==> config.mk <==
export PLATFORM = ihp-sg13g2
export DESIGN_NAME = keypad_entry
export DESIGN_NICKNAME = d
export VERILOG_FILES = /design/src/rtl/keypad_pkg.sv /design/src/rtl/keypad_sync.sv /design/src/rtl/keypad_entry.sv
export SDC_FILE = /design/constraint.sdc
export NUM_CORES = 1
export LEC_CHECK = 0
export BUFFER_PORTS_ARGS = -buffer_cell sg13g2_buf_2
export CAP_MARGIN = 20
export CORE_ASPECT_RATIO = 2
export CORE_MARGIN = 22
export CORE_UTILIZATION = 57
export CTS_CLUSTER_DIAMETER = 50
export DETAILED_ROUTE_END_ITERATION = 10
export GPL_TIMING_DRIVEN = 0
export PLACE_DENSITY = 0.82
export RECOVER_POWER = 25
export SYNTH_ARGS = -nofsm -noshare
export SYNTH_HDL_FRONTEND = slang
export SYNTH_SLANG_ARGS = --single-unit
==> constraint.sdc <==
create_clock -name clk -period 1.8 [get_ports clk]
set_input_delay 0.09 -clock clk [delete_from_list [all_inputs] [get_ports clk]]
set_output_delay 0.09 -clock clk [all_outputs]
set_load 0.05 [all_outputs]
==> src/rtl/keypad_pkg.sv <==
`default_nettype none
// ============================================================================
// Module      : keypad_pkg
// Description : Shared types and constants for the 4x4 keypad entry block:
//               FSM state encoding, row count and the row/column keymap.
// Revision    : 1.0 - initial release
// ============================================================================
package keypad_pkg;

  localparam int NUM_ROWS = 4;

  typedef enum logic [1:0] {
    ST_SCAN     = 2'd0,
    ST_DEBOUNCE = 2'd1,
    ST_RELEASE  = 2'd2
  } state_t;

  // KEYMAP[row][col]; each 16-bit slice holds one row, col0 in the low nibble.
  //   r0 = 1 2 3 A, r1 = 4 5 6 B, r2 = 7 8 9 C, r3 = E(*) 0 F(#) D
  localparam logic [3:0][3:0][3:0] KEYMAP = 64'hDF0E_C987_B654_A321;

  // Index of the lowest active-low column; 0 when none is low.
  function automatic logic [1:0] lowest_low(input logic [3:0] cols_n);
    logic [1:0] idx;
    idx = 2'd0;
    for (int i = 3; i >= 0; i--) begin
      if (!cols_n[i]) idx = 2'(i);
    end
    return idx;
  endfunction

endpackage
`default_nettype wire

==> src/rtl/keypad_sync.sv <==
`default_nettype none
// ============================================================================
// Module      : keypad_sync
// Description : 4-bit two-flop synchronizer for the active-low column lines.
//               Resets to all ones so a reset never looks like a key press.
// Revision    : 1.0 - initial release
// ============================================================================
module keypad_sync (
  input  logic       clk,
  input  logic       reset,
  input  logic [3:0] d_n,
  output logic [3:0] q_n
);

  logic [3:0] meta_n;

  // Two back-to-back flops bring the asynchronous columns into the clk domain.
  always_ff @(posedge clk or posedge reset) begin
    if (reset) begin
      meta_n <= 4'hF;
      q_n    <= 4'hF;
    end else begin
      meta_n <= d_n;
      q_n    <= meta_n;
    end
  end

endmodule
`default_nettype wire

==> src/rtl/keypad_entry.sv <==
`default_nettype none
// ============================================================================
// Module      : keypad_entry
// Description : 4x4 matrix keypad scanner with debounce, single-shot key
//               acceptance and an 8-digit hex entry shift register.
// Revision    : 1.0 - initial release
// ============================================================================
module keypad_entry #(
  parameter int SCAN_DIV       = 100000,
  parameter int DEBOUNCE_SCANS = 4
) (
  input  logic        clk,
  input  logic        reset,
  input  logic [3:0]  col_n,
  input  logic        clear,
  output logic [3:0]  row_n,
  output logic        key_valid,
  output logic [3:0]  key_code,
  output logic [31:0] value,
  output logic [3:0]  digit_count
);

  import keypad_pkg::*;

  localparam int                DIV_W      = $clog2(SCAN_DIV);
  localparam int                CNT_W      = $clog2(DEBOUNCE_SCANS + 1);
  localparam logic [DIV_W-1:0]  DIV_LAST   = DIV_W'(SCAN_DIV - 1);
  localparam logic [CNT_W-1:0]  CNT_DONE   = CNT_W'(DEBOUNCE_SCANS);
  localparam logic [2:0]        REARM_DONE = 3'(NUM_ROWS);

  logic [3:0]       col_s;
  logic [DIV_W-1:0] div;
  logic             sample;
  state_t           state, state_nx;
  logic [1:0]       row, row_nx;
  logic [1:0]       col_lat, col_lat_nx;
  logic [CNT_W-1:0] cnt, cnt_nx, cnt_inc;
  logic             armed, armed_nx;
  logic [2:0]       rearm, rearm_nx, rearm_inc;
  logic             any_low;
  logic             accept;
  logic [3:0]       accept_code;

  keypad_sync u_sync (
    .clk   (clk),
    .reset (reset),
    .d_n   (col_n),
    .q_n   (col_s)
  );

  assign sample      = (div == DIV_LAST);
  assign any_low     = (col_s != 4'hF);
  assign cnt_inc     = cnt + 1'b1;
  assign rearm_inc   = rearm + 3'd1;
  assign row_n       = ~(4'b0001 << row);
  assign accept_code = KEYMAP[row][col_lat_nx];

  // Row-period divider; its terminal count is the only column sample point.
  always_ff @(posedge clk or posedge reset) begin
    if (reset) begin
      div <= '0;
    end else if (sample) begin
      div <= '0;
    end else begin
      div <= div + 1'b1;
    end
  end

  // FSM state register.
  always_ff @(posedge clk or posedge reset) begin
    if (reset) begin
      state <= ST_SCAN;
    end else begin
      state <= state_nx;
    end
  end

  // Next-state logic. After reset the scanner stays disarmed until a full
  // row rotation reads idle, so a key held through reset is never reported.
  always_comb begin
    state_nx   = state;
    row_nx     = row;
    col_lat_nx = col_lat;
    cnt_nx     = cnt;
    armed_nx   = armed;
    rearm_nx   = rearm;
    accept     = 1'b0;
    if (sample) begin
      case (state)
        ST_SCAN: begin
          if (!armed) begin
            row_nx = row + 2'd1;
            if (any_low) begin
              rearm_nx = 3'd0;
            end else begin
              rearm_nx = rearm_inc;
              if (rearm_inc == REARM_DONE) armed_nx = 1'b1;
            end
          end else if (any_low) begin
            col_lat_nx = lowest_low(col_s);
            if (CNT_DONE == CNT_W'(1)) begin
              accept   = 1'b1;
              state_nx = ST_RELEASE;
              cnt_nx   = '0;
            end else begin
              state_nx = ST_DEBOUNCE;
              cnt_nx   = CNT_W'(1);
            end
          end else begin
            row_nx = row + 2'd1;
          end
        end
        ST_DEBOUNCE: begin
          if (!col_s[col_lat]) begin
            cnt_nx = cnt_inc;
            if (cnt_inc == CNT_DONE) begin
              accept   = 1'b1;
              state_nx = ST_RELEASE;
              cnt_nx   = '0;
            end
          end else begin
            state_nx = ST_SCAN;
            cnt_nx   = '0;
            row_nx   = row + 2'd1;
          end
        end
        ST_RELEASE: begin
          if (any_low) begin
            cnt_nx = '0;
          end else if (cnt_inc == CNT_DONE) begin
            state_nx = ST_SCAN;
            cnt_nx   = '0;
          end else begin
            cnt_nx = cnt_inc;
          end
        end
        default: begin
          state_nx = ST_SCAN;
          cnt_nx   = '0;
        end
      endcase
    end
  end

  // Scan datapath: current row, latched column, debounce and re-arm counters.
  always_ff @(posedge clk or posedge reset) begin
    if (reset) begin
      row     <= 2'd0;
      col_lat <= 2'd0;
      cnt     <= '0;
      armed   <= 1'b0;
      rearm   <= 3'd0;
    end else begin
      row     <= row_nx;
      col_lat <= col_lat_nx;
      cnt     <= cnt_nx;
      armed   <= armed_nx;
      rearm   <= rearm_nx;
    end
  end

  // Accepted-key outputs; clear wins over a coincident shift of value/count.
  always_ff @(posedge clk or posedge reset) begin
    if (reset) begin
      key_valid   <= 1'b0;
      key_code    <= 4'h0;
      value       <= 32'h0;
      digit_count <= 4'd0;
    end else begin
      key_valid <= accept;
      if (accept) key_code <= accept_code;
      if (clear) begin
        value       <= 32'h0;
        digit_count <= 4'd0;
      end else if (accept) begin
        value <= {value[27:0], accept_code};
        if (digit_count < 4'd8) digit_count <= digit_count + 4'd1;
      end
    end
  end

endmodule
`default_nettype wire

Word-level counts from Yosys, hierarchy flattened
Index checks and enable logic that the tools add are counted.
- bits in latches: 0
- output and inout port bits: 45
- memory bits (writable): 0
- bits of input ports: 7
- ROM bits: 0
- memories kept: 0
- register bits after elaboration: 79
- mux-type cells: 45
- reduce and logical (&&, ||, !) cells: 10
- divide/modulo/power cells: 0
- bitwise operators: 2
- equality and inequality tests: 13
- shift operators: 1
- multipliers: 0
- $lt $le $gt $ge: 4
- add/sub/neg operators: 5
- operators with widths (operator ; count):
    $mux W32 ; 2
    $mux W2 ; 17
    $bmux W16 S2 ; 1
    $mux W3 ; 6
    $add A17 B1 Y17 const B ; 1
    $eq A17 B17 Y1 const B ; 1
    $mux W17 ; 1
    $mux W16 ; 1
    $mux W4 ; 4
    $ne A2 B2 Y1 const B ; 5
    $lt A2 B3 Y1 const B ; 3
    $pmux W3 S3 ; 1
    $bmux W4 S2 ; 1
    $mux W1 ; 8
    $add A3 B1 Y3 const B ; 2
    $eq A3 B3 Y1 const B ; 2
    $ne A3 B3 Y1 const B ; 2
    $pmux W2 S3 ; 1
    $reduce_and A3 Y1 ; 2
    $reduce_and A6 Y1 ; 1
    $reduce_bool A2 Y1 ; 3
    $add A4 B1 Y4 const B ; 1
    $lt A4 B4 Y1 const B ; 1
    $ne A4 B4 Y1 const B ; 1
    11 further kinds ; 12

Depth between registers and ports, before layout
Gate-level depths: netlist of run 1.
- word-level depth: 12
- depth in mapped cells: 8
- depth with buffers taken out: 8

Cells and area by module
A second synthesis of run 1 with hierarchy kept.
- cells, all modules: 358
- area total of the unflattened synthesis: 6466.4 um^2
- by module, submodules not included (module ; area an instance (um^2) ; instances ; cells an instance ; sequential area each (um^2)):
    keypad_entry ; 6009.2 ; 1 ; 341 ; 3478.2
    keypad_sync ; 457.2 ; 1 ; 17 ; 391.9

Worst setup path after synthesis of run 1
No wires, ideal clock.
- path type: reg-to-reg
- start point: reg div[1]
- end point: reg div[16]
- slack: 427 ps
- setup time: 120 ps
- period minus slack after synthesis: 1373 ps
- buffers on the path: 0
- arrival time: 1253 ps
- required time: 1680 ps
- stages on the path, launching flop included: 8
- cells stage by stage: dfrbpq_1 -> nand4_1 -> nor4_2 -> and4_2 -> nand4_1 -> nor2_2 -> xnor2_1 -> nor2_1
- word-level cells in the longest chain between the ends: 2
- elaborated cells on any way between the ends: 3
- those cells by class: add/sub: 1; eq/ne: 1; mux: 1
- ends and longest elaborated chain (what ; RTL line ; text):
    start, declared ; keypad_entry.sv:32 ; logic [DIV_W-1:0] div;
    start signal, assigned ; keypad_entry.sv:65 ; div <= div + 1'b1;
    $add A17 B1 Y17 / $eq A17 B17 Y1 (equally long branches) ; keypad_entry.sv:65, keypad_entry.sv:51 ;
    $mux W17 * ; keypad_entry.sv:62 ; end else if (sample) begin
Mark *: on every way between the ends. The rest lies on a longest branch, timed or not.
A chain may end at the register's enable or synchronous reset.

Worst setup path after layout of run 1
- start point: reg col_lat[1]
- end point: reg value[9]
- word-level cells in the longest chain between the ends: 6
- ends and longest elaborated chain (what ; RTL line ; text):
    start, declared ; keypad_entry.sv:36 ; logic [1:0] col_lat, col_lat_nx;
    start signal, assigned ; keypad_entry.sv:155 ; col_lat <= col_lat_nx;
    $bmux W1 S2 ; keypad_entry.sv:114 ; if (!col_s[col_lat]) begin
    $mux W1 (implied by the code) ; keypad_entry.sv:114 ;
    $mux W1 ; keypad_entry.sv:114 ;
    $mux W1 ; keypad_entry.sv:89 ; case (state)
    $mux W1 ; keypad_entry.sv:88 ; if (sample) begin
    $reduce_bool A2 Y1 (no line) ; -- ;
    end signal, assigned ; keypad_entry.sv:176 ; value <= {value[27:0], accept_code};
    end, declared ; keypad_entry.sv:19 ; output logic [31:0] value,
Every way passes these cells. The select of a mux whose other input is x is not followed.

==> results summary, run 1 <==
The total power density per cell area is 532 mW/mm^2. The non-filler instance count after layout came out at 479. The via count of the first global-routing pass is 2,887. The final routed wirelength across all metal layers is 12,700 um. The largest fanout of any net on the critical path came out at 8. The x dimension of the die is 120 um. The number of I/O pins came out at 52. The count of yosys warnings during synthesis is 1.

The floorplan die area is 0.0235 mm^2. The number of clock sinks is 79. The area growth from synthesis to layout is 22.9%. The critical path runs through a total of 9 cells. Port buffering added 50 buffers.

By area the synthesized netlist is led by sg13g2_dfrbpq_1, sg13g2_nand2_1, sg13g2_a21oi_1, sg13g2_xnor2_1, sg13g2_nor2_1. The Metal4 wire length came out at 648 um. The chip height came out at 196 um.

On the critical path the largest part of the delay comes from simple AND/OR/NAND/NOR gates. In this run the power spent charging and discharging nets is 0.585 mW. Net switching is 13.6% of the power. The deepest level of the CTS H-tree is 4. Per report_power, the sequential group accounts for 55.2% of the total. The sum of net half-perimeters after detailed placement came out at 9730 um. The slew of the pin with the lowest slew margin came out at 0.238 ns. The tightest min-delay check is of the primary input to register type.

After clock tree synthesis, the clock-pin slew on the worst setup and hold paths is 0.03 ns. The capturing point of the worst reg2reg path is value[9]. The number of violations of the max-capacitance limit came out at 0. The routed design uses 4500 um of Metal3 wire. The pin count of the biggest net entering global routing came out at 17.

In this run the core area contains 39 standard-cell rows. Setup repair after global routing left no endpoint under its margin. The startpoint class of the critical path is a register.

The share of layout cells above drive strength 1 is 17.1%. The max-fanout violation count came out at 1. After detailed routing, the average wire length per cell comes to 26.4 um.

The final reports fail on max-fanout violations. The worst path required time came out at 1.96 ns. The time the worst path needs with I/O delays and setup came out at 1.67 ns. The hold slack came out at 0.0436 ns. The overall track demand over capacity in global routing is 7.79%. TritonCTS built the clock tree. Of the available clock period, the critical path in the final layout requires 92.9%. The flow ran to the end, but the final reports show violations. The normalized max-slew margin is 90.5%.

The synthesized netlist devotes 4.42% of its cell area to XOR and XNOR gates. The remaining antenna violation count after routing came out at 0. After synthesis, the largest family of logic cells by area is simple AND/OR/NAND/NOR gates.

The detailed router put a total of 7510 um of wire on Metal2. The critical path is of the register to register type. The clock passes through at most 2 buffers. In this run, distinct cell masters in the synthesized netlist total 31.

The delay of the slowest cell on the worst path is 0.21 ns. Counting tap cells, the placed design contains a total of 452 instances. The starting utilization of the core area came out at 58.8%. In this design, the critical path's most frequently occurring cell is sg13g2_buf_2. Once placement finished, the instance area stood at 0.00721 mm^2. The placer's final routability congestion estimate came out at 0.500.

VDD sags by at most 3.40 mV. The post-synthesis cell count came out at 376. The endpoint kind of the worst setup timing path is a register. The initial antenna violation count is 0. After detailed routing, the number of vias per cell comes to 6.42. The core footprint came out at 0.0112 mm^2. The summed area of non-filler cells in the final layout is 0.00808 mm^2. For this design the static power due to leakage is 253 nW.

After global routing the overflow that remains totals 0. The synthesized netlist net count is 383. The final number of max-transition violations is 0.

After the last flow step, the layout net total stands at 487. On the final layout, the worst clock skew is 0.00386 ns. The register-to-register setup slack is 0.13 ns.

The highest attainable clock frequency is 598 MHz. Tap insertion was completed with 0 tapcells. The cell accounting for the most synthesized area is sg13g2_dfrbpq_1. Traced cell by cell, the critical path runs through mux4_1 -> nand3b_1 -> nor2_2 -> and2_1 -> buf_2 -> buf_2 -> buf_2 -> nand2_1 -> a21oi_1. Tracing the worst setup path back leads to its startpoint at col_lat[1]. Detailed routing inserted a total of 3,076 vias. The area share of the largest cell type after synthesis came out at 58.9%.

Setup violations remaining at the end of the flow were counted as 0. The critical path capture point is value[9]. Clock latency on the worst-skew pair, taken at its later pin, is 0.29 ns.

The multiplexer fraction of the synthesized cell area came out at 1.13%. The arrival time reported for the critical path endpoint is 1.83 ns. The internal power contribution is 3.71 mW. The portion of total power attributed to the clock network came out at 43.6%. The number of buffers added by the clock tree synthesis step came out at 17.

The final hold violation count came out at 0. The post-synthesis register bit count came out at 79. For this design, the slowest cell found on the critical path is sg13g2_mux4_1. The detailed-router iteration count before antenna repair is 4.

The clock tree root driver cell is sg13g2_buf_8. The wire length of the first global-routing pass came out at 19,600 um. In this run, the number of DRC markers left after iteration 0 of detailed routing was 195. The sequential fraction of the synthesis area came out at 58.9%.

Overall power consumption after layout is estimated at 4.30 mW. The combinational share of power is 1.3%. The area of the mapped netlist is 0.00657 mm^2. After Yosys synthesis, and, or, nand and nor cells account for 22.4% of the synthesized area. The number of antenna diodes in the final layout is 0.

The startpoint identified for the worst register-to-register timing path is col_lat[1]. The complex-gate fraction of the synthesized area is 9.91%. The post-detailed-route DRC marker count came out at 0.

The average cell area after synthesis is 17.5 um^2. The number of cells traversed by the worst register-to-register path is 9. The combined buffer and inverter count along the critical path is 3.
## state kept, by name, indices dropped and copies added, names as in the netlist
signal         flops
value             32
div               17
digit_count        4
key_code           4
u_sync.meta_n      4
u_sync.q_n         4
cnt                3
rearm              3
col_lat            2
row                2
state              2
armed              1
key_valid          1
## cell usage after synthesis (all sizes together)
master / number
mux4: 1
nand2b: 7
mux2: 2
nor3: 7
nand2: 87
inv: 20
xnor2: 14
nand4: 7
nor2: 28
nand3b: 4
xor2: 6
o21ai: 20
nand3: 6
a21o: 6
nor4: 5
and4: 5
and2: 6
dfrbpq: 79
nor2b: 3
buf: 13
a21oi: 38
a221oi: 3
or2: 8
and3: 1
## what timing repair did
item	in CTS	in global routing
hold buffers	4	0
resized for setup	1	2
endpoints found under the hold margin	4	0
pin swaps	1	2
setup buffers	3	2
endpoints found under the setup margin	4	4
## power by group through the flow
stage	clock, mW	sequential [mW]	combinational [mW]
2_1_floorplan	0	2.40	0.0265
4_1_cts	1.90	2.37	0.0544
6_report	1.87	2.37	0.0545
3_5_place_dp	0	2.39	0.0491
3_3_place_gp	0	2.40	0.0381
5_1_grt	1.95	2.37	0.0597
## placed cells by master, fill, tap and decap left out, drive strengths merged, types with 8 or more instances in the layout
cell type  count
a21oi         38
dfrbpq        79
nor2          28
nand2         87
o21ai         20
buf          111
xnor2         14
inv           21
or2            8
## worst min-delay path by stage
stage / startpoint / end / slack, ns / cells after the start
6_report: clear / value[4] / 0.04 / 2
5_1_grt: clear / value[5] / 0.04 / 2
4_1_cts: clear / value[5] / 0.03 / 2
2_1_floorplan: col_n[0] / u_sync.meta_n[0] / 0.14 / 1
3_5_place_dp: u_sync.meta_n[1] / u_sync.q_n[1] / 0.19 / 0
3_3_place_gp: u_sync.meta_n[2] / u_sync.q_n[2] / 0.18 / 0
## routing by layer
metal | track usage, % | vias to the layer above | share of wire, %
Metal3 | 9.25 | 119 | 36
Metal2 | 23.4 | 1425 | 59
Metal4 | 0.199 | 2 | 5.1
Metal1 | - | 1530 | -
Metal5 | 0 | - | 0.039
## area by class of cell
type | count | area (um^2)
fill | 478 | 3100
multi-input combinational | 264 | 2490
timing repair buffer | 85 | 746
clock inverter | 1 | 5.44
sequential | 79 | 3870
buffer | 13 | 103
inverter | 20 | 111
clock buffer | 17 | 749
## cell families (layout without fill, tap and decap cells)
family,after synthesis,in the layout
and+or+nand+nor,174,174
DFF,79,79
muxes,3,3
AOI/OAI and AO/OA,67,67
xor gates and xnor gates,20,20
buffers and inverters,33,136
## per-stage QoR
stage / util [%] / setup slack (ns) / TNS, ns
finish: 72.2 / 0.127 / 0
global route: 72.2 / 0.00190 / 0
CTS: 72.1 / 0.0398 / 0
detailed placement: 64.5 / -0.0263 / -0.0456
global placement: 62.8 / -0.352 / -25.58
floorplan: - / 0.131 / 0
Note: power is estimated with default switching activity, not from simulation.
==> run 2: changes to the inputs <==
Settings changed: CELL_PAD_IN_SITES_DETAIL_PLACEMENT from default to 1, CELL_PAD_IN_SITES_GLOBAL_PLACEMENT from default to 2, CORE_UTILIZATION 57 to 39.
==> results summary, run 2 (synthesis gave the netlist of run 1 again) <==
The flow ran to the end, but the final reports show violations. The checks that failed: max-fanout violations. The slew of the pin with the lowest slew margin came out at 0.261 ns. The normalized max-slew margin came out at 89.6%. The overall track demand over capacity in global routing came out at 6.66%. The violation count after the first detailed-routing iteration is 171. The starting utilization of the core area came out at 39.5%. The Metal4 wire length came out at 261 um.

The clock tree root driver cell is sg13g2_buf_8. The logic depth of the worst path, buffers included is 9. The floorplan die area came out at 0.0309 mm^2. TritonCTS built the clock tree. The via count of the first global-routing pass is 2,938. For this run, the number of standard cells in the final layout without fillers is 480. The worst setup path is launched from a register. The register with the most flip-flops in the layout has 32 of them. After global routing the overflow that remains totals 0. The final number of max-transition violations came out at 0. The critical setup path kind is register to register. The number of cells traversed by the worst register-to-register path is 9. Summed over all cells, the static leakage comes to 538 nW. The final period utilization came out at 92.7%.

The worst path required time came out at 1.97 ns. The number of clock sinks is 79. The combined buffer and inverter count along the critical path is 3. The total power density per cell area came out at 533 mW/mm^2. The chip height came out at 228 um. The initialized floorplan defines 48 standard-cell rows. The worst register-to-register path ends at value[9]. The worst clock skew is 0.00527 ns. The detailed-router iteration count before antenna repair is 4.

The worst setup slack before clock tree synthesis is -0.108 ns. The total number of tap cells is 0. The x dimension of the die came out at 136 um. Leaving out fill and tap cells, the most frequent cells in the layout are sg13g2_nand2_1, sg13g2_dfrbpq_1, sg13g2_buf_2. The type of the tightest min-delay check is primary input to register.

The final hold violation count is 0. The slowest stage of the critical path belongs to the cell sg13g2_dfrbpq_1. The pin count of the biggest net entering global routing is 17. The maximum root-to-sink buffer count is 2.

The initial antenna violation count is 0. The number of buffers added by the clock tree synthesis step came out at 17. In the final design database the tool counted 488 nets.

The register with the most flip-flops in the final layout is value. The largest single stage delay on the critical path is 0.22 ns. The worst IR drop on VDD came out at 5.39 mV.

In this design, the critical path's most frequently occurring cell is sg13g2_buf_2. Of the cells placed in the final design, the portion with a size suffix greater than 1 is 18.3%. The area growth from synthesis to layout is 23.2%.

Walking the worst path, the cells encountered are and4_1 -> nand2_1 -> nor4_2 -> and2_1 -> buf_2 -> buf_2 -> buf_2 -> nand2_1 -> a21oi_1. Setup repair after global routing left no endpoint under its margin. Static timing analysis puts the maximum clock frequency at 599 MHz. The largest registers in the layout are value (32), div (17). The number of port buffers came out at 50. The count of nets left with antenna violations once routing finished came out at 0. The max-fanout violation count came out at 1.

The startpoint identified for the worst register-to-register timing path is div[1]. Summing over every cut layer, the via total after detailed routing is 2,959. The mean number of vias per cell is 6.16. After detailed placement, the design holds a cell count of 451. The final routed wirelength across all metal layers is 14,400 um. Hold timing on the final database bottoms out at a slack of 0.0277 ns. The routed length per placed instance is 30.0 um. For this block, wires on Metal2 add up to 8890 um. The number of I/O pins came out at 52. The gate family responsible for the most delay along the worst path is simple AND/OR/NAND/NOR gates. Max-cap violations in this run came to 0. The path with the worst hold slack has its endpoint at value[5]. Leaving out fill and tap cells, the most frequent cell in the layout is sg13g2_nand2_1.

In this run the worst setup path begins at div[1]. The endpoint kind of the worst setup timing path is a register. The time the worst path needs with I/O delays and setup is 1.67 ns. The highest routing layer actually used is Metal4. The startpoint of the tightest hold check path is clear.

The deepest level of the CTS H-tree came out at 4. The sum of net half-perimeters after detailed placement is 11,200 um. The register-to-register setup slack is 0.13 ns. The placer's final routability congestion estimate is 0.495. 0 antenna diodes ended up in the layout. Setup violations remaining at the end of the flow were counted as 0.

The hold path depth is 2. The post-detailed-route DRC marker count came out at 0. The arrival time reported for the critical path endpoint came out at 1.84 ns.

The wire length of the first global-routing pass is 21,500 um. The final critical-path setup slack came out at 0.132 ns. The largest fanout of any net on the critical path is 8.

The clock latency reported for the late side of the worst-skew pair is 0.30 ns. After detailed routing, the Metal3 layer carries 5240 um of wire. The region available for standard cell placement spans 0.0166 mm^2. The overall power is 4.32 mW.

The clock-pin slew on the worst setup and hold paths came out at 0.03 ns.
==> run 2: cell types whose count changed in the layout (fill, tap and decap cells not counted), sizes merged <==
| cell | previous run | this run |
|---|---|---|
| buf | 111 | 112 |
==> run 2: what timing repair did <==
item	in CTS	in global routing
hold endpoints to repair	4	0
resized for setup	3	4
pin swaps	2	2
setup buffers	4	3
endpoints found under the setup margin	8	16
hold buffers	4	0
==> run 2: final cells by class <==
cell class	count	area, um^2
fillers	1119	8540
repair buffers	86	758
plain buffers	13	103
flip-flops and latches	79	3870
multi-input cells	264	2500
clock inverters	1	5.44
clock buffers	17	749
inverters	20	111
==> run 2: routing by layer <==
layer | up-vias | global-route usage (%)
Metal1 | 1530 | -
Metal2 | 1395 | 19.8
Metal3 | 34 | 8.22
Metal4 | 0 | 0
Metal5 | - | 0
==> run 2: worst max path at each step <==
| stage | endpoint | slack (ns) |
|---|---|---|
| detailed placement | value[11] | -0.11 |
| floorplan | armed | 0.13 |
| CTS | value[25] | 0.05 |
| global placement | key_valid | -0.47 |
| global route | value[1] | 0.009 |
| finish | value[9] | 0.13 |
==> run 2: where the power goes <==
part	switching [mW]	internal [mW]	total (mW)
sequential	0.00281	2.37	2.37
clock	0.560	1.33	1.89
combinational	0.0382	0.0164	0.0547
total	0.601	3.72	4.32
==> run 2: metrics by stage <==
stage	TNS, ns	utilization (%)	cell area, um^2
floorplan	0	-	6570
global placement	-34.97	42.2	7030
detailed placement	-0.343	43.3	7210
CTS	0	48.5	8070
global route	0	48.7	8100
finish	0	48.7	8100
==> run 2: worst reg2reg max path, stage delays in order (launching register included) <==
cell,delay [ns]
sg13g2_dfrbpq_1,0.22
sg13g2_and4_1,0.20
sg13g2_nand2_1,0.14
sg13g2_nor4_2,0.20
sg13g2_and2_1,0.13
sg13g2_buf_2,0.14
sg13g2_buf_2,0.13
sg13g2_buf_2,0.14
sg13g2_nand2_1,0.14
sg13g2_a21oi_1,0.10
==> run 3: changes to the inputs <==
Settings changed: CTS_BUF_LIST from default to sg13g2_buf_8.
==> results summary, run 3 (synthesis gave the netlist of run 1 again) <==
The setup check on the worst reg-to-reg path leaves a slack of 0.15 ns. For this configuration, the core starts out at a cell density of 39.5%. The mean number of vias per cell is 6.05. Leaving out fill and tap cells, the most frequent cell in the layout is sg13g2_nand2_1. The slowest stage of the critical path is the sg13g2_dfrbpq_1 cell. The routed length on Metal3 is 5160 um. The clock latency reported for the late side of the worst-skew pair is 0.23 ns.

In this run the cell area measured after placement is 0.00721 mm^2. The remaining antenna violation count after routing is 0. Data arrives at the worst endpoint at 1.75 ns. The placer's final routability congestion estimate is 0.495. The number of I/O pins came out at 52. The chip height is 228 um. At the pin with the least slew margin, the transition time is 0.257 ns. The number of cells on the worst reg-to-reg path is 9. The sum of routed wire segments on Metal2 is 8690 um. The highest attainable clock frequency is 606 MHz.

The most critical setup path has its endpoint at value[9]. The area growth from synthesis to layout is 17.7%. The total setup violations reported at the end of the flow is 0.

In the layout the commonest cells are sg13g2_nand2_1, sg13g2_dfrbpq_1, sg13g2_buf_1. After routing the design area is 0.00773 mm^2. The share of layout cells above drive strength 1 came out at 15.6%. The net count of the finished layout is 489. The signal on the critical path passes through and4_1 -> nand2_2 -> nor4_2 -> and2_1 -> buf_2 -> buf_2 -> buf_2 -> nand2_1 -> a21oi_1.

The max-fanout violation count is 1. The number of port buffers came out at 50. The TritonCTS clock tree is done.

The startpoint class of the critical path is a register. The violation count after the first detailed-routing iteration is 178. The normalized max-slew margin came out at 89.8%. In the final layout, the registers with the most flip-flops are value (32), div (17). The x dimension of the die came out at 136 um. The final global-route overflow total came out at 0. The post-detailed-route DRC marker count is 0. The routed design has 14,200 um of wire. The worst path required time is 1.90 ns. The sum of net half-perimeters after detailed placement is 11,200 um. The core footprint came out at 0.0166 mm^2. The core utilization of the finished layout is 46.5%. The tree is rooted in a sg13g2_buf_8. The non-filler instance count after layout is 481. The number of clock sinks is 79. In this run the top signal layer used is Metal4. The number of flip-flops under the largest register name is 32.

The setup path with the least slack is of type register to register. The cell with the most instances on the worst path is sg13g2_buf_2. Across all layers, the routed design uses 2,908 vias. STA classifies the critical path endpoint as a register. The number of buffers added by the clock tree synthesis step came out at 17. The floorplan step defined a die boundary enclosing 0.0309 mm^2.

The startpoint identified for the worst register-to-register timing path is div[1]. The routed length per placed instance is 29.6 um. Power spread over the standard cell area amounts to 460 mW/mm^2. The overall power came out at 3.56 mW.

The worst register-to-register path ends at value[9]. The worst clock skew came out at 0.00452 ns. The number of cell rows came out at 48.

The worst IR drop on VDD is 15.2 mV. The worst hold path belongs to the class primary input to register. The clock-pin slew on the worst setup and hold paths came out at 0.03 ns. The number of inserted filler cells in the final layout is 1,150. For this design the static power due to leakage is 548 nW. The sum of negative setup slack came out at 0 ns.

The final number of max-transition violations came out at 0. The maximum root-to-sink buffer count came out at 2. Setup repair after global routing left no endpoint under its margin. The time the worst path needs with I/O delays and setup is 1.65 ns.

The largest fanout of any net on the critical path came out at 8. The overall track demand over capacity in global routing is 6.63%. The first global-routing pass estimated 21,400 um of wire.

The total instance count after detailed placement is 451. Entering global routing, the biggest net connects 17 pins. Prior to clock tree synthesis, the placed netlist has a worst setup slack of -0.108 ns. More flip-flops sit in one register than any other, and that register is value.

The launching instance or port of the critical path is div[1]. The antenna diode instance count is 0. The final period utilization is 91.7%. The via count of the first global-routing pass came out at 2,963. The number of violations of the max-capacitance limit is 0. The run finished, with violations left. The final reports fail on max-fanout violations. The Metal4 wire length is 368 um. The clock tree synthesis step divided the H-tree into 4 levels.

Hold timing on the final database bottoms out at a slack of 0.0979 ns. For this run, the detailed router's first-pass iteration total came to 4. The final hold violation count is 0. For this floorplan the total number of well-tap instances is 0.

The final critical-path setup slack is 0.149 ns. For this run, the slowest stage of the critical path takes 0.23 ns. The initial antenna violation count came out at 0.
run 3: worst max-delay path: cells and delay by family (launching register included):
family | cells | cell delay [ns]
AOI/OAI and AO/OA | 1 | 0.10
buffers and inverters | 3 | 0.41
DFF | 1 | 0.23
and+or+nand+nor | 5 | 0.79
run 3: per-layer routing:
layer	track usage (%)	vias up
Metal5	0	-
Metal4	0.350	0
Metal3	8.20	33
Metal2	19.3	1347
Metal1	-	1528
run 3: layout make-up:
| type | instances | area [um^2] | area share (%) |
|---|---|---|---|
| Clock buffer | 17 | 401 | 5.18 |
| Multi-Input combinational cell | 264 | 2500 | 32.3 |
| Inverter | 20 | 111 | 1.43 |
| Buffer | 13 | 103 | 1.34 |
| Sequential cell | 79 | 3870 | 50.0 |
| Timing Repair Buffer | 87 | 742 | 9.59 |
| Clock inverter | 1 | 5.44 | 0.0704 |
run 3: worst min path at each step:
| stage | startpoint | to | slack, ns | cells past startpoint |
|---|---|---|---|---|
| 6_report | clear | value[8] | 0.1 | 2 |
| 4_1_cts | clear | value[8] | 0.09 | 2 |
| 3_5_place_dp | u_sync.meta_n[2] | u_sync.q_n[2] | 0.19 | 0 |
| 3_3_place_gp | u_sync.meta_n[2] | u_sync.q_n[2] | 0.19 | 0 |
| 5_1_grt | clear | value[8] | 0.10 | 2 |
| 2_1_floorplan | col_n[0] | u_sync.meta_n[0] | 0.14 | 1 |
run 3: power by group:
part	internal [mW]	switching, mW	total (mW)
clock network	0.688	0.447	1.14
logic	0.0164	0.0379	0.0543
registers	2.37	0.00280	2.37
run 3: repair_timing:
action                                  4_1_cts  5_1_grt
hold buffers                                  4        0
gates cloned                                  0        0
gates resized for setup                       2        6
hold endpoints to repair                      4        0
pin swaps                                     2        3
setup buffers                                 5        3
endpoints found under the setup margin        6       25
